`config.mk`:
```
export PLATFORM = asap7
export DESIGN_NAME = tmp101_temperature_reader_flat
export DESIGN_NICKNAME = d
export VERILOG_FILES = /design/src/rtl/tmp101_pkg.sv /design/src/rtl/tmp101_temperature_reader_if.sv /design/src/rtl/tmp101_temperature_reader_sample_tick_gen.sv /design/src/rtl/tmp101_temperature_reader.sv /design/src/flat_wrapper.sv
export SDC_FILE = /design/constraint.sdc
export NUM_CORES = 1
export LEC_CHECK = 0
export BUFFER_PORTS_ARGS = -buffer_cell BUFx4_ASAP7_75t_R
export CAP_MARGIN = 10
export CORE_MARGIN = 1
export CORE_UTILIZATION = 59
export CORNER = TC
export CTS_CLUSTER_SIZE = 10
export DETAILED_ROUTE_END_ITERATION = 8
export PLACE_DENSITY_LB_ADDON = 0.2
export SLEW_MARGIN = 15
export SYNTH_ARGS = -nofsm -noshare
export SYNTH_HDL_FRONTEND = slang
export SYNTH_HIERARCHICAL = 1
export SYNTH_MINIMUM_KEEP_SIZE = 0
export SYNTH_SLANG_ARGS = --single-unit
```
`constraint.sdc`:
```
# times in ps, capacitances in fF
create_clock -name clock -period 446 [get_ports clock]
set_clock_uncertainty 10 [all_clocks]
set_input_delay 22.3 -clock clock [delete_from_list [all_inputs] [get_ports clock]]
set_output_delay 22.3 -clock clock [all_outputs]
set_load 1 [all_outputs]
```
`src/rtl/tmp101_pkg.sv`:
```
// Shared types and constants for the TMP101 temperature reader.
package tmp101_pkg;

    localparam logic [7:0] TMP101_ADDR_READ = 8'b1001_0001;
    localparam int         TEMP_W           = 12;
    localparam int         LSB_SHIFT        = 4;

    typedef enum logic [2:0] {
        ST_IDLE,
        ST_START,
        ST_WAIT_MSB,
        ST_WAIT_LSB,
        ST_WAIT_DONE,
        ST_CONVERT,
        ST_ERR
    } state_t;

    // The TMP101 left-justifies its 12-bit result across the two bytes.
    function automatic logic [TEMP_W-1:0] assemble_temp(input logic [7:0] msb, input logic [7:0] lsb);
        return {msb, lsb[7:LSB_SHIFT]};
    endfunction

endpackage

```
`src/rtl/tmp101_temperature_reader_if.sv`:
```
// Handshake between the temperature reader (master) and the I2C controller/data unit (slave).
interface tmp101_temperature_reader_if;

    logic       Go;
    logic       I2CBusy;
    logic       ByteReady;
    logic [7:0] ReceivedData;
    logic       AckError;

    modport master (
        output Go,
        input  I2CBusy,
        input  ByteReady,
        input  ReceivedData,
        input  AckError
    );

    modport slave (
        input  Go,
        output I2CBusy,
        output ByteReady,
        output ReceivedData,
        output AckError
    );

endinterface

```
`src/rtl/tmp101_temperature_reader_sample_tick_gen.sv`:
```
// Free-running divider: one-cycle tick every DIVIDE cycles while enabled, held at zero otherwise.
module sample_tick_gen #(
    parameter int unsigned DIVIDE = 15000000
) (
    input  logic clk,
    input  logic rst_n,
    input  logic i_enable,
    output logic o_tick
);

    localparam int unsigned      CNT_W = (DIVIDE > 1) ? $clog2(DIVIDE) : 1;
    localparam logic [CNT_W-1:0] LAST  = CNT_W'(DIVIDE - 1);

    logic [CNT_W-1:0] r_count;
    logic             w_wrap;

    assign w_wrap = (r_count == LAST);
    assign o_tick = i_enable && w_wrap;

    always_ff @(posedge clk or negedge rst_n) begin
        if (!rst_n) begin
            r_count <= '0;
        end else if (!i_enable || w_wrap) begin
            r_count <= '0;
        end else begin
            r_count <= r_count + CNT_W'(1);
        end
    end

endmodule

```
`src/rtl/tmp101_temperature_reader.sv`:
```
// Periodic TMP101 read sequencer: pulses Go, captures MSB/LSB, publishes a 12-bit temperature.
// Define TEMP_AVG_EN to output the running average of the last four samples instead of the raw one.
module tmp101_temperature_reader
    import tmp101_pkg::*;
#(
    parameter int unsigned ClockFrequency = 60000000,
    parameter int unsigned SampleRate     = 4,
    parameter int unsigned TimeoutCycles  = 200000
) (
    input  logic                          clock,
    input  logic                          Reset,
    input  logic                          Enable,
    tmp101_temperature_reader_if.master   bus,
    output logic [TEMP_W-1:0]             Temperature,
    output logic [7:0]                    TempInteger,
    output logic [3:0]                    TempFraction,
    output logic                          TempValid,
    output logic                          Error
);

    localparam int unsigned     TICK_DIV = ClockFrequency / SampleRate;
    localparam int unsigned     TO_W     = $clog2(TimeoutCycles + 1);
    localparam logic [TO_W-1:0] TO_LAST  = TO_W'(TimeoutCycles - 1);

    state_t            r_state;
    state_t            w_state_next;
    logic              w_tick;
    logic              w_timeout;
    logic [TO_W-1:0]   r_to_cnt;
    logic [7:0]        r_msb;
    logic [7:0]        r_lsb;
    logic              r_go;
    logic              r_valid;
    logic              r_error;
    logic [TEMP_W-1:0] r_temp;
    logic [TEMP_W-1:0] w_sample;
    logic [TEMP_W-1:0] w_result;

    sample_tick_gen #(
        .DIVIDE (TICK_DIV)
    ) u_tick (
        .clk      (clock),
        .rst_n    (Reset),
        .i_enable (Enable),
        .o_tick   (w_tick)
    );

    assign w_timeout = (r_to_cnt == TO_LAST);
    assign w_sample  = assemble_temp(r_msb, r_lsb);

    // NOTE: combinational blocks assign a default first so no path leaves a signal unassigned (no latch).
    always_comb begin
        w_state_next = r_state;
        case (r_state)
            ST_IDLE:      if (w_tick && !bus.I2CBusy) w_state_next = ST_START;
            ST_START:     w_state_next = ST_WAIT_MSB;
            ST_WAIT_MSB: begin
                if (bus.AckError)       w_state_next = ST_ERR;
                else if (bus.ByteReady) w_state_next = ST_WAIT_LSB;
                else if (w_timeout)     w_state_next = ST_ERR;
            end
            ST_WAIT_LSB: begin
                if (bus.AckError)       w_state_next = ST_ERR;
                else if (bus.ByteReady) w_state_next = ST_WAIT_DONE;
                else if (w_timeout)     w_state_next = ST_ERR;
            end
            ST_WAIT_DONE: begin
                if (bus.AckError)       w_state_next = ST_ERR;
                else if (!bus.I2CBusy)  w_state_next = ST_CONVERT;
                else if (w_timeout)     w_state_next = ST_ERR;
            end
            ST_CONVERT:   w_state_next = ST_IDLE;
            ST_ERR:       if (!bus.I2CBusy) w_state_next = ST_IDLE;
            default:      w_state_next = ST_IDLE;
        endcase
    end

`ifdef TEMP_AVG_EN
    logic [TEMP_W-1:0]        r_hist [4];
    logic                     r_hist_full;
    logic [TEMP_W-1:0]        w_hist_next [4];
    logic signed [TEMP_W+1:0] w_sum;
    logic signed [TEMP_W+1:0] w_avg;

    // The first sample after reset fills the whole history so the average starts at that sample.
    always_comb begin
        for (int i = 0; i < 4; i++) w_hist_next[i] = w_sample;
        if (r_hist_full) begin
            for (int i = 1; i < 4; i++) w_hist_next[i] = r_hist[i-1];
        end
        w_sum = '0;
        for (int i = 0; i < 4; i++) begin
            w_sum = w_sum + {{2{w_hist_next[i][TEMP_W-1]}}, w_hist_next[i]};
        end
        w_avg    = w_sum >>> 2;
        w_result = w_avg[TEMP_W-1:0];
    end

    // NOTE: the history is only four words, so it is reset with the rest of the state rather than left as RAM.
    always_ff @(posedge clock or negedge Reset) begin
        if (!Reset) begin
            r_hist_full <= 1'b0;
            for (int i = 0; i < 4; i++) r_hist[i] <= '0;
        end else if (r_state == ST_CONVERT) begin
            r_hist_full <= 1'b1;
            for (int i = 0; i < 4; i++) r_hist[i] <= w_hist_next[i];
        end
    end
`else
    assign w_result = w_sample;
`endif

    always_ff @(posedge clock or negedge Reset) begin
        if (!Reset) begin
            r_state  <= ST_IDLE;
            r_to_cnt <= '0;
            r_msb    <= '0;
            r_lsb    <= '0;
            r_go     <= 1'b0;
            r_valid  <= 1'b0;
            r_error  <= 1'b0;
            r_temp   <= '0;
        end else begin
            r_state <= w_state_next;
            r_go    <= (w_state_next == ST_START);
            r_valid <= (r_state == ST_CONVERT);

            // Restarts on every state change, so each WAIT_* state gets a full budget.
            if (w_state_next != r_state)  r_to_cnt <= '0;
            else if (!w_timeout)          r_to_cnt <= r_to_cnt + TO_W'(1);

            if (r_state == ST_WAIT_MSB && bus.ByteReady && !bus.AckError) r_msb <= bus.ReceivedData;
            if (r_state == ST_WAIT_LSB && bus.ByteReady && !bus.AckError) r_lsb <= bus.ReceivedData;

            if (r_state == ST_CONVERT) begin
                r_temp  <= w_result;
                r_error <= 1'b0;
            end else if (w_state_next == ST_ERR) begin
                r_error <= 1'b1;
            end
        end
    end

    assign bus.Go       = r_go;
    assign TempValid    = r_valid;
    assign Error        = r_error;
    assign Temperature  = r_temp;
    assign TempInteger  = r_temp[TEMP_W-1:LSB_SHIFT];
    assign TempFraction = r_temp[LSB_SHIFT-1:0];

endmodule

```
`src/flat_wrapper.sv`:
```
// flat-port wrapper written by rule: the top's interface ports become plain ports
module tmp101_temperature_reader_flat import tmp101_pkg::*;
#(
    parameter int unsigned ClockFrequency = 60000000,
    parameter int unsigned SampleRate     = 4,
    parameter int unsigned TimeoutCycles  = 200000
)
  (clock, Reset, Enable, Temperature, TempInteger, TempFraction, TempValid, Error, bus_Go, bus_I2CBusy, bus_ByteReady, bus_ReceivedData, bus_AckError);
  tmp101_temperature_reader_if bus_i ();
  input  logic clock;
  input  logic Reset;
  input  logic Enable;
  output logic [TEMP_W-1:0] Temperature;
  output logic [7:0] TempInteger;
  output logic [3:0] TempFraction;
  output logic TempValid;
  output logic Error;
  output wire logic [$bits(bus_i.Go)-1:0] bus_Go;
  input wire logic [$bits(bus_i.I2CBusy)-1:0] bus_I2CBusy;
  input wire logic [$bits(bus_i.ByteReady)-1:0] bus_ByteReady;
  input wire logic [$bits(bus_i.ReceivedData)-1:0] bus_ReceivedData;
  input wire logic [$bits(bus_i.AckError)-1:0] bus_AckError;
  assign bus_Go = bus_i.Go;
  assign bus_i.I2CBusy = bus_I2CBusy;
  assign bus_i.ByteReady = bus_ByteReady;
  assign bus_i.ReceivedData = bus_ReceivedData;
  assign bus_i.AckError = bus_AckError;
  tmp101_temperature_reader #(.ClockFrequency(ClockFrequency), .SampleRate(SampleRate), .TimeoutCycles(TimeoutCycles)) u_core (.clock(clock), .Reset(Reset), .Enable(Enable), .bus(bus_i), .Temperature(Temperature), .TempInteger(TempInteger), .TempFraction(TempFraction), .TempValid(TempValid), .Error(Error));
endmodule
```
`asap7_excerpts/config.mk`:
```
# Excerpt of asap7/config.mk
# The design's config.mk overrides what is set with ?=.
export DONT_USE_CELLS          = *x1p*_ASAP7* *xp*_ASAP7*
export DONT_USE_CELLS          += SDF* ICG*
export PLACE_DENSITY ?= 0.60
export MIN_ROUTING_LAYER       ?= M2
export MIN_CLK_ROUTING_LAYER   ?= M4
export MAX_ROUTING_LAYER       ?= M7
```
`asap7_excerpts/tech.lef`:
```
# Excerpt of asap7/lef/asap7_tech_1x_201209.lef
LAYER M1
  TYPE ROUTING ;
  DIRECTION VERTICAL ;
  PITCH 0.036 ;
  WIDTH 0.018 ;
END M1
LAYER M2
  TYPE ROUTING ;
  DIRECTION HORIZONTAL ;
  WIDTH 0.018 ;
  PITCH 0.045 0.036 ;
END M2
LAYER M3
  TYPE ROUTING ;
  DIRECTION VERTICAL ;
  PITCH 0.036 ;
  WIDTH 0.018 ;
END M3
LAYER M4
  TYPE ROUTING ;
  DIRECTION HORIZONTAL ;
  PITCH 0.048 ;
  WIDTH 0.024 ;
END M4
LAYER M5
  TYPE ROUTING ;
  DIRECTION VERTICAL ;
  PITCH 0.048 ;
  WIDTH 0.024 ;
END M5
LAYER M6
  TYPE ROUTING ;
  DIRECTION HORIZONTAL ;
  PITCH 0.064 ;
  WIDTH 0.032 ;
END M6
LAYER M7
  TYPE ROUTING ;
  DIRECTION VERTICAL ;
  PITCH 0.064 ;
  WIDTH 0.032 ;
  TYPE ROUTING ;
  DIRECTION VERTICAL ;
END M7
# Excerpt of asap7/lef/asap7sc7p5t_28_R_1x_220121a.lef
SITE asap7sc7p5t
  CLASS CORE ;
  SIZE 0.054 BY 0.270 ;
END asap7sc7p5t
```
`asap7_excerpts/setRC.tcl`:
```
# Excerpt of asap7/setRC.tcl
# Resistance in kohm and capacitance in fF, per um of wire. Final timing uses extracted values instead.
set_layer_rc -layer M2 -resistance 4.62311E-02 -capacitance 1.84542E-01
set_layer_rc -layer M3 -resistance 3.63251E-02 -capacitance 1.53955E-01
set_layer_rc -layer M4 -resistance 2.03083E-02 -capacitance 1.89434E-01
set_layer_rc -layer M5 -resistance 1.93005E-02 -capacitance 1.71593E-01
set_layer_rc -layer M6 -resistance 1.18619E-02 -capacitance 1.76146E-01
set_layer_rc -layer M7 -resistance 1.25311E-02 -capacitance 1.47030E-01
set_wire_rc -signal -resistance 3.23151E-02 -capacitance 1.73323E-01
set_wire_rc -clock -resistance 5.13971E-02 -capacitance 1.44549E-01
```
`asap7_excerpts/cells.lib`:
```
/* Parts of the Liberty data used for synthesis and timing (excerpt, values as in the source). It
   holds, for a selection of cell families, the type with the most total area after synthesis of the
   first run. Some cells of the worst setup path after layout of the first run are included. Delay
   tables are given for some arcs of that path. Further tables are examples, with their first few
   index points only. All files have the units and conditions of the first. Everything else is left
   out. */
/* asap7/lib/NLDM/asap7sc7p5t_INVBUF_RVT_TT_nldm_220122.lib.gz */
library (asap7sc7p5t_INVBUF_RVT_TT_nldm_211120) {
  delay_model : table_lookup;
  capacitive_load_unit (1,ff);
  leakage_power_unit : "1pW";
  time_unit : "1ps";
  voltage_unit : "1V";
  input_threshold_pct_fall : 50;
  input_threshold_pct_rise : 50;
  nom_temperature : 25;
  nom_voltage : 0.7;
  output_threshold_pct_fall : 50;
  output_threshold_pct_rise : 50;
  slew_lower_threshold_pct_fall : 10;
  slew_lower_threshold_pct_rise : 10;
  slew_upper_threshold_pct_fall : 90;
  slew_upper_threshold_pct_rise : 90;
  operating_conditions (PVT_0P7V_25C) {
    process : 1;
    temperature : 25;
    voltage : 0.7;
  }
  lu_table_template (delay_template_7x7_x1) {
    variable_1 : input_net_transition;
    variable_2 : total_output_net_capacitance;
  }
  cell (INVx1_ASAP7_75t_R) {
    area : 0.04374;
    pin (Y) {
      direction : output;
      function : "!A";
      timing () {
        related_pin : "A";
        timing_sense : negative_unate;
        timing_type : combinational;
        cell_fall (delay_template_7x7_x1) {
          index_1 ("5, 10, 20, 40, 80, 160, 320");
          index_2 ("0.72, 1.44, 2.88, 5.76, 11.52, 23.04, 46.08");
          values ( \
            "6.00518, 8.39622, 13.0781, 22.4237, 41.1426, 78.379, 153.031", \
            "7.71302, 10.1596, 14.8368, 24.1492, 42.761, 80.0613, 154.617", \
            "10.1061, 13.3743, 18.4017, 27.697, 46.399, 83.5346, 158.105", \
            "13.269, 17.8226, 24.5832, 35.049, 53.655, 90.7296, 165.181", \
            "17.3575, 23.7179, 33.1966, 47.1425, 68.0362, 105.158, 179.514", \
            "22.5185, 31.2389, 44.3655, 63.7283, 92.1292, 134.491, 208.906", \
            "28.6074, 40.4989, 58.5851, 85.3283, 124.678, 182.428, 267.697" \
          );
        }
      }
    }
    pin (A) {
      direction : input;
      capacitance : 0.619928;
    }
  }
}
/* asap7/lib/NLDM/asap7sc7p5t_OA_RVT_TT_nldm_211120.lib.gz */
library (asap7sc7p5t_OA_RVT_TT_nldm_211120) {
  cell (OA21x2_ASAP7_75t_R) {
    area : 0.10206;
    leakage_power () {
      value : 177.822;
    }
    pin (Y) {
      direction : output;
      function : "(A1 * B) + (A2 * B)";
    }
    pin (A1) {
      direction : input;
      capacitance : 0.554684;
    }
    pin (A2) {
      direction : input;
      capacitance : 0.584891;
    }
    pin (B) {
      direction : input;
      capacitance : 0.572654;
    }
  }
}
/* asap7/lib/NLDM/asap7sc7p5t_SEQ_RVT_TT_nldm_220123.lib */
library (asap7sc7p5t_SEQ_RVT_TT_nldm_220123) {
  lu_table_template (delay_template_7x7) {
    variable_1 : input_net_transition;
    variable_2 : total_output_net_capacitance;
  }
  power_lut_template (passive_power_template_7x1) {
    variable_1 : input_transition_time;
  }
  cell (DFFASRHQNx1_ASAP7_75t_R) {
    area : 0.37908;
    leakage_power () {
      value : 288.555;
    }
    pin (QN) {
      direction : output;
      function : "IQN";
      timing () {
        related_pin : "CLK";
        timing_sense : non_unate;
        timing_type : rising_edge;
        cell_fall (delay_template_7x7) {
          index_1 ("5, 10, 20, 40, 80, 160, 320");
          index_2 ("0.72, 1.44, 2.88, 5.76, 11.52, 23.04, 46.08");
          values ( \
            "52.3163, 58.133, 67.2161, 80.6453, 102.26, 141.037, 216.121", \
            "54.0278, 59.8579, 68.9454, 82.3745, 103.994, 142.767, 217.848", \
            "57.3852, 63.2169, 72.3062, 85.7377, 107.359, 146.133, 221.215", \
            "63.0432, 68.8819, 77.9739, 91.4094, 113.046, 151.79, 226.828", \
            "71.2421, 77.1001, 86.1947, 99.6339, 121.274, 160.028, 235.072", \
            "82.509, 88.3227, 97.4044, 110.844, 132.466, 171.227, 246.26", \
            "97.6352, 103.419, 112.47, 125.896, 147.549, 186.348, 261.403" \
          );
        }
      }
    }
    pin (CLK) {
      direction : input;
      capacitance : 0.462899;
      internal_power () {
        when : "(!D * !RESETN * !SETN * !QN)";
        rise_power (passive_power_template_7x1) {
          index_1 ("5, 10, 20");
          values ( \
            "0.267014, 0.264108, 0.259228" \
          );
        }
      }
    }
    pin (D) {
      direction : input;
      capacitance : 0.561679;
    }
    pin (RESETN) {
      direction : input;
      capacitance : 0.73979;
    }
    pin (SETN) {
      direction : input;
      capacitance : 1.07945;
    }
    ff (IQN,IQNN) {
      clear : "!SETN";
      clocked_on : "CLK";
      next_state : "!D";
      preset : "!RESETN";
    }
  }
}
/* asap7/lib/NLDM/asap7sc7p5t_SIMPLE_RVT_TT_nldm_211120.lib.gz */
library (asap7sc7p5t_SIMPLE_RVT_TT_nldm_211120) {
  cell (AND3x1_ASAP7_75t_R) {
    area : 0.08748;
    leakage_power () {
      value : 100.76;
    }
    pin (Y) {
      direction : output;
      function : "(A * B * C)";
    }
    pin (A) {
      direction : input;
      capacitance : 0.589755;
    }
    pin (B) {
      direction : input;
      capacitance : 0.553015;
    }
    pin (C) {
      direction : input;
      capacitance : 0.55229;
    }
  }
  cell (NAND2x1_ASAP7_75t_R) {
    area : 0.08748;
    leakage_power () {
      value : 91.2355;
    }
    pin (Y) {
      direction : output;
      function : "(!A) + (!B)";
    }
    pin (A) {
      direction : input;
      capacitance : 0.990183;
    }
    pin (B) {
      direction : input;
      capacitance : 0.990331;
    }
  }
}
```
Yosys cells after proc, flatten, opt, wreduce, memory -nomap -nowiden
Cells that the tools add are included.
- bits in registers: 76
- output and inout bits: 27
- word-level logic and storage cells: 50
- $add $sub $neg: 2
- eq/ne operators: 12
- reductions and logical operators: 12
- muxes and demuxes: 15
- operators with widths (kind ; number):
    2-to-1 mux 18 bit ; 2
    2-to-1 mux 3 bit ; 9
    adder 24 x 1 -> 24 bit, second input constant ; 1
    == test 24 bit, second input constant ; 1
    2-to-1 mux 24 bit ; 1
    adder 18 x 1 -> 18 bit, second input constant ; 1
    == test 18 bit, second input constant ; 1
    one-hot mux 3 bit (6 select lines) ; 1
    == test 3 bit, second input constant ; 4
    == test 3 x 1 -> 1 bit, second input constant ; 2
    == test 3 x 2 -> 1 bit, second input constant ; 2
    logical AND 1 bit ; 6
    logical NOT 1 bit ; 3
    logical NOT 3 bit ; 1
    inequality test 3 bit ; 1
    2-to-1 mux 1 bit ; 2
    inequality test 2 bit, second input constant ; 1
    nonzero test 2 bit ; 1
    logical OR 1 bit ; 1

Depth between registers and ports, before layout
Gate-level depths: netlist of the first run.
- word-level depth: 8
- gate-level depth with buffers: 11

Hierarchy
Netlist of the first run, hierarchy kept.
- by module, submodules not included (module ; cells each ; instances ; seq. area each (um2) ; area an instance (um2)):
    tmp101_temperature_reader ; 244 ; 1 ; 18.196 ; 35.109
    sample_tick_gen ; 111 ; 1 ; 9.098 ; 17.306

Worst setup path before layout of the first run
Ideal clock, no wire load.
- path type: reg-to-reg
- start: register u_core.u_tick.r_count[0]
- end: register u_core.r_to_cnt[11]
- path slack: 45.2 ps
- required time: 428.0 ps
- stages on the path, launching flop included: 12
- buffers on the path: 1
- arrival time: 382.8 ps
- period minus slack after synthesis: 400.8 ps
- path through: DFFASRHQNx1 > OR5x1 > OR2x2 > NOR3x1 > AND3x1 > AND5x1 > INVx1 > AND3x1 > OA21x2 > OA21x2 > BUFx3 > AND2x2
- longest elaborated chain between the ends: 7
- RTL lines (what ; RTL line ; source):
    start, declared ; tmp101_temperature_reader_sample_tick_gen.sv:14 ; logic [CNT_W-1:0] r_count;
    start signal, assigned ; tmp101_temperature_reader_sample_tick_gen.sv:26 ; r_count <= r_count + CNT_W'(1);
    == test 24 bit * ; tmp101_temperature_reader_sample_tick_gen.sv:17 ; assign w_wrap = (r_count == LAST);
    logical AND 1 bit * ; tmp101_temperature_reader_sample_tick_gen.sv:18 ; assign o_tick = i_enable && w_wrap;
    net u_core.w_tick ; tmp101_temperature_reader.sv:27 ; logic w_tick;
    logical AND 1 bit * ; tmp101_temperature_reader.sv:55 ; ST_IDLE: if (w_tick && !bus.I2CBusy) w_state_next = ST_START;
    2-to-1 mux 3 bit * ; tmp101_temperature_reader.sv:55 ;
    one-hot mux 3 bit (6 select lines) * ; tmp101_temperature_reader.sv:54 ; case (r_state)
    inequality test 3 bit * ; tmp101_temperature_reader.sv:129 ; if (w_state_next != r_state) r_to_cnt <= '0;
    inequality test 2 bit (no source line) / 2-to-1 mux 18 bit (equally long branches) ; n/a ;
    end signal, assigned ; tmp101_temperature_reader.sv:130 ; else if (!w_timeout) r_to_cnt <= r_to_cnt + TO_W'(1);
    end, declared ; tmp101_temperature_reader.sv:29 ; logic [TO_W-1:0] r_to_cnt;
The timed path passes the listed nets; every way through them passes the cells marked *.
A chain may end at the register's enable or synchronous reset.

Worst setup path after layout of the first run
- start: register u_core.u_tick.r_count[0]
- end: register u_core.r_to_cnt[2]
The elaborated chain is that of the path after synthesis.

Use of the excerpt's cells after synthesis of the first run
- cells by type (library cell ; number ; area (um2)):
    DFFASRHQNx1 ; 72 ; 27.294
    NAND2x1 ; 49 ; 4.287
    OA21x2 ; 28 ; 2.858
    AND3x1 ; 32 ; 2.799
    INVx1 ; 36 ; 1.575
    other types (23) ; 138 ; 13.603
    all cells ; 355 ; 52.415

Slew, load and delay along the final worst setup path of the first run
Extracted parasitics: loads include the wires, and delays are computed at the effective capacitance, not at the whole load.
- path type: reg-to-reg
- clock arrival at the launching flip-flop: 63.1 ps
- arcs (library cell ; pins ; transitions ; input wire delay (ps) ; slew at the input (ps) ; fanout ; output load (fF) ; cell delay (ps)):
    DFFASRHQNx1 ; CLK->QN ; rise->fall ; 0.0 ; 33.7 ; 5 ; 3.75 ; 80.1
    OR5x1 ; E->Y ; fall->fall ; 0.1 ; 45.0 ; 2 ; 1.25 ; 55.5
    OR2x2 ; B->Y ; fall->fall ; 0.1 ; 20.1 ; 3 ; 2.99 ; 30.9
    NOR3x1 ; C->Y ; fall->rise ; 0.2 ; 17.0 ; 2 ; 1.92 ; 20.0
    AND3x1 ; B->Y ; rise->rise ; 0.1 ; 33.5 ; 1 ; 0.55 ; 28.1
    AND5x1 ; D->Y ; rise->rise ; 0.0 ; 11.6 ; 2 ; 1.25 ; 43.1
    INVx1 ; A->Y ; rise->fall ; 0.0 ; 22.0 ; 1 ; 0.61 ; 9.9
    AND3x1 ; A->Y ; fall->fall ; 0.0 ; 9.9 ; 2 ; 1.83 ; 19.5
    OA21x2 ; B->Y ; fall->fall ; 0.1 ; 16.0 ; 1 ; 0.62 ; 19.2
    OA21x2 ; B->Y ; fall->fall ; 0.0 ; 10.0 ; 18 ; 11.99 ; 34.7
    OA211x2 ; B->Y ; fall->fall ; 5.5 ; 52.9 ; 1 ; 0.65 ; 50.0
- arrival time: 460.4 ps
- required time: 496.9 ps
- path slack: 36.5 ps

==> results.md, run 1 <==
- The flow ran to the end, and the final reports show no timing, DRC or antenna violations.
- The cell with the biggest individual delay on the critical path is DFFASRHQNx1_ASAP7_75t_R.
- Among all flip-flop cells after synthesis, the most frequent one is DFFASRHQNx1_ASAP7_75t_R.
- The clock network power share is 20.0%.
- Global routing finished with a remaining overflow of 0.
- The pin count of the biggest net entering global routing is 71.
- The clock net in this run drives a total of 72 sinks.
- The critical path class is reg2reg.
- The floorplan step set the die width to 11.43 um.
- The number of nets at the end of the flow is 501.
- Measured on the finished design, the core utilization comes to 74.05%.
- Ranked by instance count, the synthesized netlist is headed by DFFASRHQNx1_ASAP7_75t_R (72), NAND2x1_ASAP7_75t_R (49), INVx1_ASAP7_75t_R (36), AND3x1_ASAP7_75t_R (32), OA21x2_ASAP7_75t_R (28).
- The number of levels the H-tree was split into is 3.
- The internal power consumption is between 0.3 and 0.4 mW.
- By area, the combinational part of the netlist is dominated by simple AND/OR/NAND/NOR gates.
- The number of synthesized register bits is 72.
- The number of global-route vias before repair came to roughly 3,300.
- STA classifies the critical path endpoint as a flop.
- In this run the deepest clock path goes through 2 buffers.
- By area the synthesized netlist is led by DFFASRHQNx1_ASAP7_75t_R (52%), NAND2x1_ASAP7_75t_R (8.2%), OA21x2_ASAP7_75t_R (5.5%).
- Once the floorplan was initialized, standard cells occupied a little over 60% of the core.
- The placeable core region is 86.26 um^2.
- In the synthesized netlist, the number of instances is approximately 360.
- The wire-length estimate of the detail-placed layout is 591.7 um.
- a little over 40 I/O pins were placed.
- The area growth from synthesis to layout is 21.86%.
- The largest delay contributor family on the critical path is simple AND/OR/NAND/NOR gates.
- In this run the worst path has a maximum fanout of 18.
- Combinational cells account for 38.8% of the total power.
- After detailed routing, the number of remaining DRC violations is 0.
- The number of distinct library cells after synthesis is 28.
- The fraction of post-synthesis cell area in the top cell type by area is ~52%.
- The xor and xnor fraction of the mapped netlist area is 2.503%.
- The mean cell area of the mapped netlist is about 0.15 um^2.
- Summing the areas of all compound-gate instances in the mapped netlist gives about 11% of the synthesized area.
- The worst slew margin relative to its limit is 35.12%.
- The final cycle utilization of the critical path is 91.83%.
- The reg-to-reg startpoint is u_core/u_tick/r_count[0].
- Setup repair after global routing left no endpoint under its margin.
- The detailed-route wire length is between 800 and 900 um.
- The number of detailed-route iterations in the first pass is 4.
- Among all cell types in the netlist, the one instantiated most often is DFFASRHQNx1_ASAP7_75t_R.
- The insertion delay of the later-clocked pin in the worst-skew pair is 65 ps.
- Data arrives at the worst endpoint at 460 ps.
- The count of antenna-violating nets left after detailed routing is 0.
- For the worst setup path, the data required time is 497 ps.
- The repair_antennas step left the layout with diodes totalling 0.
- The CTS tree is done.
- The ratio of total power to cell area is approximately 9000 nW/um^2.
- Summed over all cells, the static leakage comes to 43.75 nW.
- The number of violations of the max-capacitance limit is 0.
- The maximum vdd ir drop is ~0.0033 V.
- The area of the die is ~130 um^2.
- The wire length of the first global-routing pass is 1458 um.
- The hold violation count in the final report came to 0.
- The filler cells instantiated in the layout total 465.
- The violation count after the first detailed-routing iteration is 115.
- The buffer type at the clock tree root is BUFx2_ASAP7_75t_R.
- In the synthesized netlist the async set-or-reset flop fraction comes to between 90% and 100%.
- The net switching power of the design is slightly below 0.2 mW.
- The buffers plus inverters on the worst setup path is 1.
- The number of warning messages in the yosys log is 34.
- From bottom edge to top edge, the die measures 11.43 um.
- The synthesized-area fraction occupied by and/or/nand/nor cells is 27.90%.
- The post-route setup TNS is 0 ps.
- For this run, the slowest stage of the critical path takes 80 ps.
- The aggregate global-route resource usage is ~8.3%.
- After floorplanning, the core was divided into 34 placement rows.
- The routed wire length per instance is approximately 1.5 um.
- Static timing analysis puts the maximum clock frequency at between 2000 and 2500 MHz.
- The routed layout has about 3,600 vias.
- Dividing the detail-routed via count by the number of cells gives about 6.4.
- Input and output buffers added on the ports amount to 40.
- The worst path needs 409.5 ps of the cycle, external delays included.
- The startpoint type of the worst setup path is a flop.
- The footprint of the flip-flops and latches is 27.29 um^2.
- The congestion estimate from routability-driven global placement came to 0.5802.
- After clock tree synthesis, the clock-pin slew on the worst setup and hold paths is 38 ps.
- Setup violations remaining at the end of the flow were counted as 0.
- Of the synthesized area, sequential elements account for 52.07%.
- Net switching is around a third of the power.
- The class of the tightest hold or removal check is in2reg.
- In the final layout, the multi-input gates occupy 21.59 um^2.
- The fraction of final layout cells with drive strength greater than 1 is 31.91%.
- The worst hold path begins at bus_ReceivedData[5].
- Summed over all instances, the cell type with the most area after synthesis is DFFASRHQNx1_ASAP7_75t_R.
- The clock buffer count from CTS is 9.
- The transition time at the pin with the least slew margin is 207.6 ps.
- Traced cell by cell, the critical path runs through OR5x1 -> OR2x2 -> NOR3x1 -> AND3x1 -> AND5x1 -> INVx1 -> AND3x1 -> OA21x2 -> OA21x2 -> OA211x2.
- The part of the power in registers is 41.3%.
- In this run the worst setup path begins at u_core/u_tick/r_count[0].
- The final-report max-slew violation count came to 0.
- The arithmetic-cell share of the synthesized area counting full adders, half adders and majority gates is 0%.
- The post-synth design cell area is ~52 um^2.
-- repair_timing --
action,4_1_cts,5_1_grt
endpoints found under the hold margin,90,6
setup buffers,0,0
hold buffers,29,5
-- layout make-up --
class	instances	area share, %
clock inverter	4	0.4793
inverter	36	2.465
multi-input combinational	220	33.81
sequential	72	42.73
clock buffer	12	1.780
timing repair buffer	76	10.71
tie	72	4.930
tap	68	3.104
-- metal layers --
metal | track usage, % | wire length [um]
M4 | 2.314 | 73
M5 | 2.363 | 20
M6 | 0 | 0
M3 | 16.26 | 427
M7 | 0 | 0
M2 | 19.81 | 336
-- cell usage in the layout, fill, tap and decap left out, drive strengths merged, types with 7 or more instances in the layout --
| master | n |
|---|---|
| BUF | 88 |
| DFFASRHQN | 72 |
| TIEHI | 72 |
| NAND2 | 49 |
| INV | 40 |
| AND3 | 33 |
| OA21 | 28 |
| OR3 | 21 |
| OR4 | 14 |
| AND2 | 12 |
| OAI21 | 10 |
| OR2 | 10 |
| AND4 | 9 |
| OA211 | 7 |
-- per-stage QoR --
stage	hold slack [ps]	worst slack (ps)	std cells	power (mW)	instance area (um^2)
6_report	5.750	36.45	560	0.5701	63.88
5_1_grt	1.677	26.85	560	0.5910	63.88
4_1_cts	1.154	39.27	555	0.5703	63.51
3_5_place_dp	43.48	44.38	510	0.4552	59.85
3_3_place_gp	43.28	48.84	510	0.4515	59.85
2_1_floorplan	-8.863	45.24	425	0.4009	55.48
-- path summary, 6_finish.rpt --
check	endpoint	slack [ps]	depth (start not counted)
min in group asynchronous	u_core/u_tick/r_count[5]	19	6
setup reg to reg	u_core/r_to_cnt[2]	36	10
setup / recovery	u_core/r_to_cnt[2]	36	10
hold reg to reg	u_core/Temperature[3]	55	2
max in group asynchronous	u_core/u_tick/r_count[0]	335	6
hold / removal	u_core/r_lsb[5]	6	4
-- state kept, by name, summed over array words and instances (netlist names) --
name / count
u_core/r_to_cnt: 18
u_core/Temperature: 12
u_core/Error: 1
u_core/u_tick/r_count: 24
u_core/bus.Go: 1
u_core/r_msb: 8
u_core/TempValid: 1
u_core/r_state: 3
u_core/r_lsb: 4
-- power groups by stage --
stage	clock network [mW]	registers (mW)	logic (mW)
floorplan	0	0.230	0.171
global placement	0	0.239	0.212
detailed placement	0	0.240	0.215
CTS	0.114	0.235	0.221
global route	0.121	0.238	0.232
finish	0.114	0.235	0.221
-- worst register-to-register path: cells and delay by family, from the launching register on --
family / cells / stage delay, ps
buf+inv: 1 / 10
simple gates: 6 / 198
flops: 1 / 80
compound gates: 3 / 110
-- cells by family (layout without fill, tap and decap cells) --
| logic type | count (synthesis) | count (layout) |
|---|---|---|
| buf+inv | 61 | 128 |
| xor+xnor | 8 | 8 |
| simple gates | 159 | 159 |
| compound gates | 53 | 53 |
| other cells | 2 | 72 |
| flops | 72 | 72 |
No activity file was read; power rests on OpenSTA's default activity.
==> run 2, diff against run 1 <==
CORE_UTILIZATION = 60   (was 59)
CTS_BUF_LIST = BUFx2_ASAP7_75t_R BUFx4_ASAP7_75t_R BUFx8_ASAP7_75t_R   (was unset)
SKIP_CTS_REPAIR_TIMING = 1   (was unset)
==> results.md, run 2 (same netlist as run 1, synthesis figures left out) <==
- For the pin with the worst max-slew slack, the measured transition is between 200 and 250 ps.
- The overall die height is 11.35 um.
- The number of buffers inserted by port buffering is 40.
- The clock passes through at most 2 buffers.
- The number of clock buffers added by TritonCTS is 9.
- The library cells used most frequently in the layout, excluding fill and tap cells, are DFFASRHQNx1_ASAP7_75t_R (72), TIEHIx1_ASAP7_75t_R (72), NAND2x1_ASAP7_75t_R (49), BUFx2_ASAP7_75t_R (44), BUFx4_ASAP7_75t_R (40).
- The number of failing setup endpoints in the final timing report is 0.
- Relative to the synthesized area, the layout overhead comes to 21.98%.
- The finished cells cover around 64 um^2.
- The largest fanout of any net on the critical path is 18.
- The post-route setup TNS is 0 ps.
- The clock network power share is 19.0%.
- Across the VDD grid, the largest voltage drop is 0.003445 V.
- The clock-pin transition on the worst setup and hold timing paths is 37 ps.
- The smallest clock period supported by the final layout is computed as 415.3 ps.
- The buffer type at the clock tree root is BUFx2_ASAP7_75t_R.
- In the routed layout, each cell is associated on average with a via count of about 6.3.
- The floorplan step defined a core boundary enclosing about 85 um^2.
- The analysis attributes to cell leakage a power of 43.86 nW.
- Summed over all layers, the routed wires come to 874 um.
- The register with the most flip-flops in the layout has 24 of them.
- The worst slew margin relative to its limit is 35.44%.
- The switching share of power is 35.03%.
- The fraction of final layout cells with drive strength greater than 1 is roughly a third.
- The net count of the finished layout is 503.
- The startpoint identified for the worst register-to-register timing path is u_core/u_tick/r_count[0].
- The insertion delay of the later-clocked pin in the worst-skew pair is 65 ps.
- The part of the power in registers is between 40 and 50%.
- u_core/u_tick/r_count holds more flip-flops than any other register.
- For this run, the slowest stage of the critical path takes 82 ps.
- The number of placement rows is 34.
- The analysis attributes to net switching a power of 0.1998 mW.
- Dividing the detail-routed wire length by the instance count gives 1.558 um.
- Timing would allow up to 2408 MHz.
- TritonCTS built the clock tree.
- Once detailed placement completed, the half-perimeter wirelength came to 589.9 um.
- The worst setup path is of the reg2reg kind.
- The kind of end point of the critical path is a flop.
- The number of violations of the max-capacitance limit is 0.
- The violation count after the first detailed-routing iteration is 85.
- The reg2reg setup slack is 31 ps.
- During I/O placement, the number of pins put on the boundary was 41.
- The antenna diode count is 0.
- The routability-driven placement congestion ratio is roughly 0.57.
- In the routed design, unresolved DRC markers number 0.
- The number of detailed-route iterations in the first pass is 4.
- The clock net in this run drives a total of ~70 sinks.
- The x dimension of the die is 11.35 um.
- The number of global-route vias before repair is 3,139.
- The worst setup path is launched from a flop.
- The wire length of the first global-routing pass is approximately 1400 um.
- The sum of overflow across all layers after global routing is 0.
- In this run the most critical hold path is launched from bus_ReceivedData[1].
- Setup repair after global routing left no endpoint under its margin.
- The detailed router placed approximately 3,600 vias in this run.
- STA puts the critical path data required time at 498 ps.
- The class of the tightest hold or removal check is in2reg.
- The signal on the critical path passes through OR5x1 -> OR2x2 -> NOR3x1 -> AND3x1 -> AND5x1 -> INVx1 -> AND3x1 -> OA21x2 -> OA21x2 -> OA211x2.
- The initial utilization of the core area, before any placement, comes to 61.47%.
- Entering global routing, the biggest net connects 73 pins.
- The final-report max-slew violation count is 0.
- The worst setup path startpoint is u_core/u_tick/r_count[0].
- The aggregate global-route resource usage is 8.580%.
- On the critical path, the stage with the largest delay is an instance of DFFASRHQNx1_ASAP7_75t_R.
- The internal power consumption is 0.3705 mW.
- The ratio of total power to cell area is slightly below 9000 nW/um^2.
- The area of the die is about 130 um^2.
- The final cycle utilization of the critical path is 93.12%.
- In this run, the combinational gates consume just under 40% of the power.
- The run finished with clean final reports.
- The hold violation count in the final report is 0.
- The placed instances occupy a cell area of 59.85 um^2.
- The H-tree generated during clock tree synthesis spans 3 levels.
- Data on the critical path arrives at its endpoint at 467 ps.
- In this run the remaining antenna-violating nets after routing total 0.
run 2: changes by cell type in the layout (fill, tap and decap cells not counted), sizes merged:
| cell | previous run | this run |
|---|---|---|
| BUF | 88 | 89 |
run 2: metrics by stage:
step                      instances  hold WS [ps]  worst slack, ps  power (mW)  util, %
after floorplan                 425        -8.863            45.24      0.4009        -
after global placement          510         42.91            46.00      0.4512    70.19
after detailed placement        510         43.49            40.96      0.4551    70.19
after CTS                       525        -34.61            33.29      0.5600    71.79
after global routing            561        0.7953            20.65      0.5922    74.98
final                           561         6.512            30.67      0.5703    74.98
run 2: critical path: cells and delay by family, from the launching register on:
| family | cells | cell delay [ps] |
|---|---|---|
| AOI/OAI and AO/OA | 3 | 105 |
| buffers and inverters | 1 | 11 |
| DFF | 1 | 82 |
| and+or+nand+nor | 6 | 200 |
run 2: routing by layer:
layer  GRT usage (%)  up-vias  wire length [um]
M1                 -     1375                 -
M2             20.54     1920               307
M3             16.58      230               447
M4             2.409       31                95
M5             2.931        0                24
M6                 0        0                 0
M7                 0        -                 0
run 2: layout make-up:
type,instances,area (um^2)
Clock buffer,11,1.006
Inverter,36,1.575
Tap cell,68,1.983
Clock inverter,4,0.3499
Timing Repair Buffer,78,6.984
Tie cell,72,3.149
Multi-Input combinational cell,220,21.59
Fill cell,423,21.33
Sequential cell,72,27.29
run 2: worst paths after layout:
path | to | depth (start not counted)
worst max-delay path | u_core/r_to_cnt[9] | 10
worst min-delay path | u_core/r_msb[1] | 4
worst max register to register | u_core/r_to_cnt[9] | 10
worst min register to register | u_core/r_to_cnt[12] | 2
max in group asynchronous | u_core/r_to_cnt[4] | 5
min in group asynchronous | u_core/Temperature[7] | 5
run 2: power by group through the flow:
stage	Sequential (mW)	Clock, mW	Combinational [mW]
after floorplan	0.230	0	0.171
after detailed placement	0.240	0	0.215
after global placement	0.239	0	0.212
after global routing	0.237	0.115	0.240
final	0.235	0.108	0.227
after CTS	0.235	0.109	0.216
==> run 3, diff against run 2 <==
CORE_ASPECT_RATIO = 1.75   (was unset)
==> results.md, run 3 (same netlist as run 1, synthesis figures left out) <==
- The net switching power of the design is 0.2003 mW.
- Global routing used 8.599% of the available tracks across all layers.
- The internal power consumption is 0.3691 mW.
- Data arrives at the worst endpoint at 461 ps.
- The count of antenna-violating nets left after detailed routing is 0.
- TritonCTS built the clock tree.
- The number of nets at the end of the flow is 492.
- The busiest metal layer after global routing is M3.
- The share of power burned in combinational logic is between 30% and 40%.
- Power comes to about 0.57 mW.
- The transition time at the pin with the least slew margin is 213.4 ps.
- The path class of the tightest hold or removal check is in2async.
- The number of global-route vias before repair is 3,274.
- The detailed placement HPWL is roughly 630 um.
- The clock period minus worst slack is about 410 ps.
- The hold violation count in the final report is 0.
- The critical path in this run is classified as reg2reg.
- In the final routing, the length of wire on M2 measures 282 um.
- Counting the buffers created by CTS gives 9.
- Using the TritonRoute via totals, the vias-per-cell ratio works out to 6.190.
- The startpoint type of the worst setup path is a flop.
- The insertion delay of the later-clocked pin in the worst-skew pair is 63 ps.
- The wire length of the first global-routing pass is about 1400 um.
- The detailed-route wire length is ~900 um.
- Entering global routing, the biggest net connects 73 pins.
- In the global route stage, M2 resource usage came out at 16.79%.
- Among all stages on the critical path, the largest delay is contributed by DFFASRHQNx1_ASAP7_75t_R.
- After detailed routing, the number of remaining DRC violations is 0.
- The routability-driven placement congestion ratio is 0.5301.
- After routing, the total negative slack on setup checks comes to 0 ps.
- The final-report max-slew violation count is 0.
- The repair_antennas step left the layout with diodes totalling 0.
- IR analysis of the VDD net gives a maximum drop of approximately 0.0022 V.
- The routed wire length per instance is 1.565 um.
- The run finished with clean final reports.
- For this configuration, the core starts out at a cell density of between 60% and 70%.
- The via total after detailed routing is 3,547.
- The floorplan step set the die height to 14.36 um.
- The M3 wire length is 515 um.
- The number of placement rows is 45.
- The maximum cell stage delay along the critical path is 78 ps.
- The sum of overflow across all layers after global routing is 0.
- No sink is reached through more buffers than the 2 on the longest clock path.
- The cell family contributing the most delay on the critical path is simple AND/OR/NAND/NOR gates.
- The die covers 130.2 um^2.
- Setup repair after global routing left no endpoint under its margin.
- Summed over all cells, the static leakage comes to 43.01 nW.
- Global routing consumed, on the M3 layer, 19.00% of the routing resources.
- The fraction of final layout cells with drive strength greater than 1 is 30.64%.
- Per report_power, the sequential group accounts for around two fifths of the total.
- Net switching is 35.17% of the power.
- For this design, the sink count on the clock tree is 72.
- The routed length on M4 is 75 um.
- Measured against its own limit, the worst slew margin works out to 33.31%.
- For the worst setup path, the data required time is 494 ps.
- The ratio of total power to cell area is 8924 nW/um^2.
- Clock-pin slew was measured on the worst setup and hold paths at 24 ps.
- The library cells used most frequently in the layout, excluding fill and tap cells, are DFFASRHQNx1_ASAP7_75t_R (72), TIEHIx1_ASAP7_75t_R (72), BUFx4_ASAP7_75t_R (49), NAND2x1_ASAP7_75t_R (49), INVx1_ASAP7_75t_R (36).
- The number of buffers and inverters on the critical path is 1.
- The number of buffers inserted by port buffering is 40.
- The timing-limited maximum frequency is 2424 MHz.
- The register with the most flip-flops in the layout has 24 of them.
- 41 I/O pins were placed.
- The number of failing setup endpoints in the final timing report is 0.
- The area growth from synthesis to layout is 21.72%.
- The number of violations of the max-capacitance limit is 0.
- Traced cell by cell, the critical path runs through OR5x1 -> OR2x2 -> NOR3x1 -> AND3x1 -> AND5x1 -> INVx1 -> AND3x1 -> OA21x2 -> OA21x2 -> OA211x2.
- The number of detailed-route iterations in the first pass is 3.
- The clock network power share is 20.1%.
- The worst hold slack across all endpoints is 3.601 ps.
- The cell sitting at the root of the clock tree is a BUFx4_ASAP7_75t_R.
- Of all nets on the critical path, the largest fanout is 18.
- From left edge to right edge, the die measures 9.065 um.
- The register ranked first by flip-flop count is u_core/u_tick/r_count.
- The final cycle utilization of the critical path is approximately 90%.
- The kind of end point of the critical path is a flop.
- The routing usage on M4 is 2.524%.
- The clock tree synthesis step divided the H-tree into 3 levels.
- The detailed router finished its first iteration with 86 violations.
- The placeable core region is 85.29 um^2.
[run 3: final cells by class]
cell class              instances  area, um^2
inverters                      36       1.575
repair buffers                 67       6.080
clock inverters                 7      0.5686
clock buffers                   9      0.9185
tie cells                      72       3.149
multi-input cells             220       21.59
fillers                       435       21.49
flip-flops and latches         72       27.29
well taps                      90       2.624
[run 3: power by group through the flow]
stage               sequential [mW]  combinational [mW]  clock (mW)
CTS                           0.236               0.216       0.115
global route                  0.238               0.231       0.121
floorplan                     0.230               0.171           0
detailed placement            0.240               0.215           0
finish                        0.236               0.219       0.115
global placement              0.240               0.213           0
[run 3: worst register-to-register path: cells and delay by family, from the launching register on]
family | cells | stage delay [ps]
AND/OR/NAND/NOR | 6 | 202
AO/OA/AOI/OAI | 3 | 108
flip-flops | 1 | 78
buffers and inverters | 1 | 10
[run 3: metrics by stage]
| step | utilization, % | instance area (um^2) | setup WS (ps) | std cells |
|---|---|---|---|---|
| 5_1_grt | 74.80 | 63.80 | 20.52 | 573 |
| 3_3_place_gp | 70.92 | 60.49 | 45.88 | 532 |
| 4_1_cts | 72.67 | 61.98 | 36.22 | 548 |
| 2_1_floorplan | - | 55.48 | 45.24 | 425 |
| 6_report | 74.80 | 63.80 | 33.50 | 573 |
| 3_5_place_dp | 70.92 | 60.49 | 41.23 | 532 |
[run 3: final timing paths]
kind | endpoint | cells after the start | slack, ps | from
max in group asynchronous | u_core/r_msb[5] | 4 | 325 | Reset
max | u_core/r_to_cnt[9] | 10 | 33 | u_core/u_tick/r_count[0]
min in group clock | u_core/bus.Go | 4 | 8 | bus_I2CBusy
min | u_core/r_to_cnt[10] | 3 | 4 | Reset
min reg2reg | u_core/Temperature[9] | 2 | 58 | u_core/r_msb[5]
max reg2reg | u_core/r_to_cnt[9] | 10 | 33 | u_core/u_tick/r_count[0]
[run 3: routing by layer]
| layer | vias to the layer above | share of wire (%) |
|---|---|---|
| M6 | 0 | 0 |
| M5 | 0 | 2.7 |
| M7 | - | 0 |
| M2 | 1977 | 31 |
| M1 | 1354 | - |
| M3 | 188 | 57 |
| M4 | 28 | 8.4 |
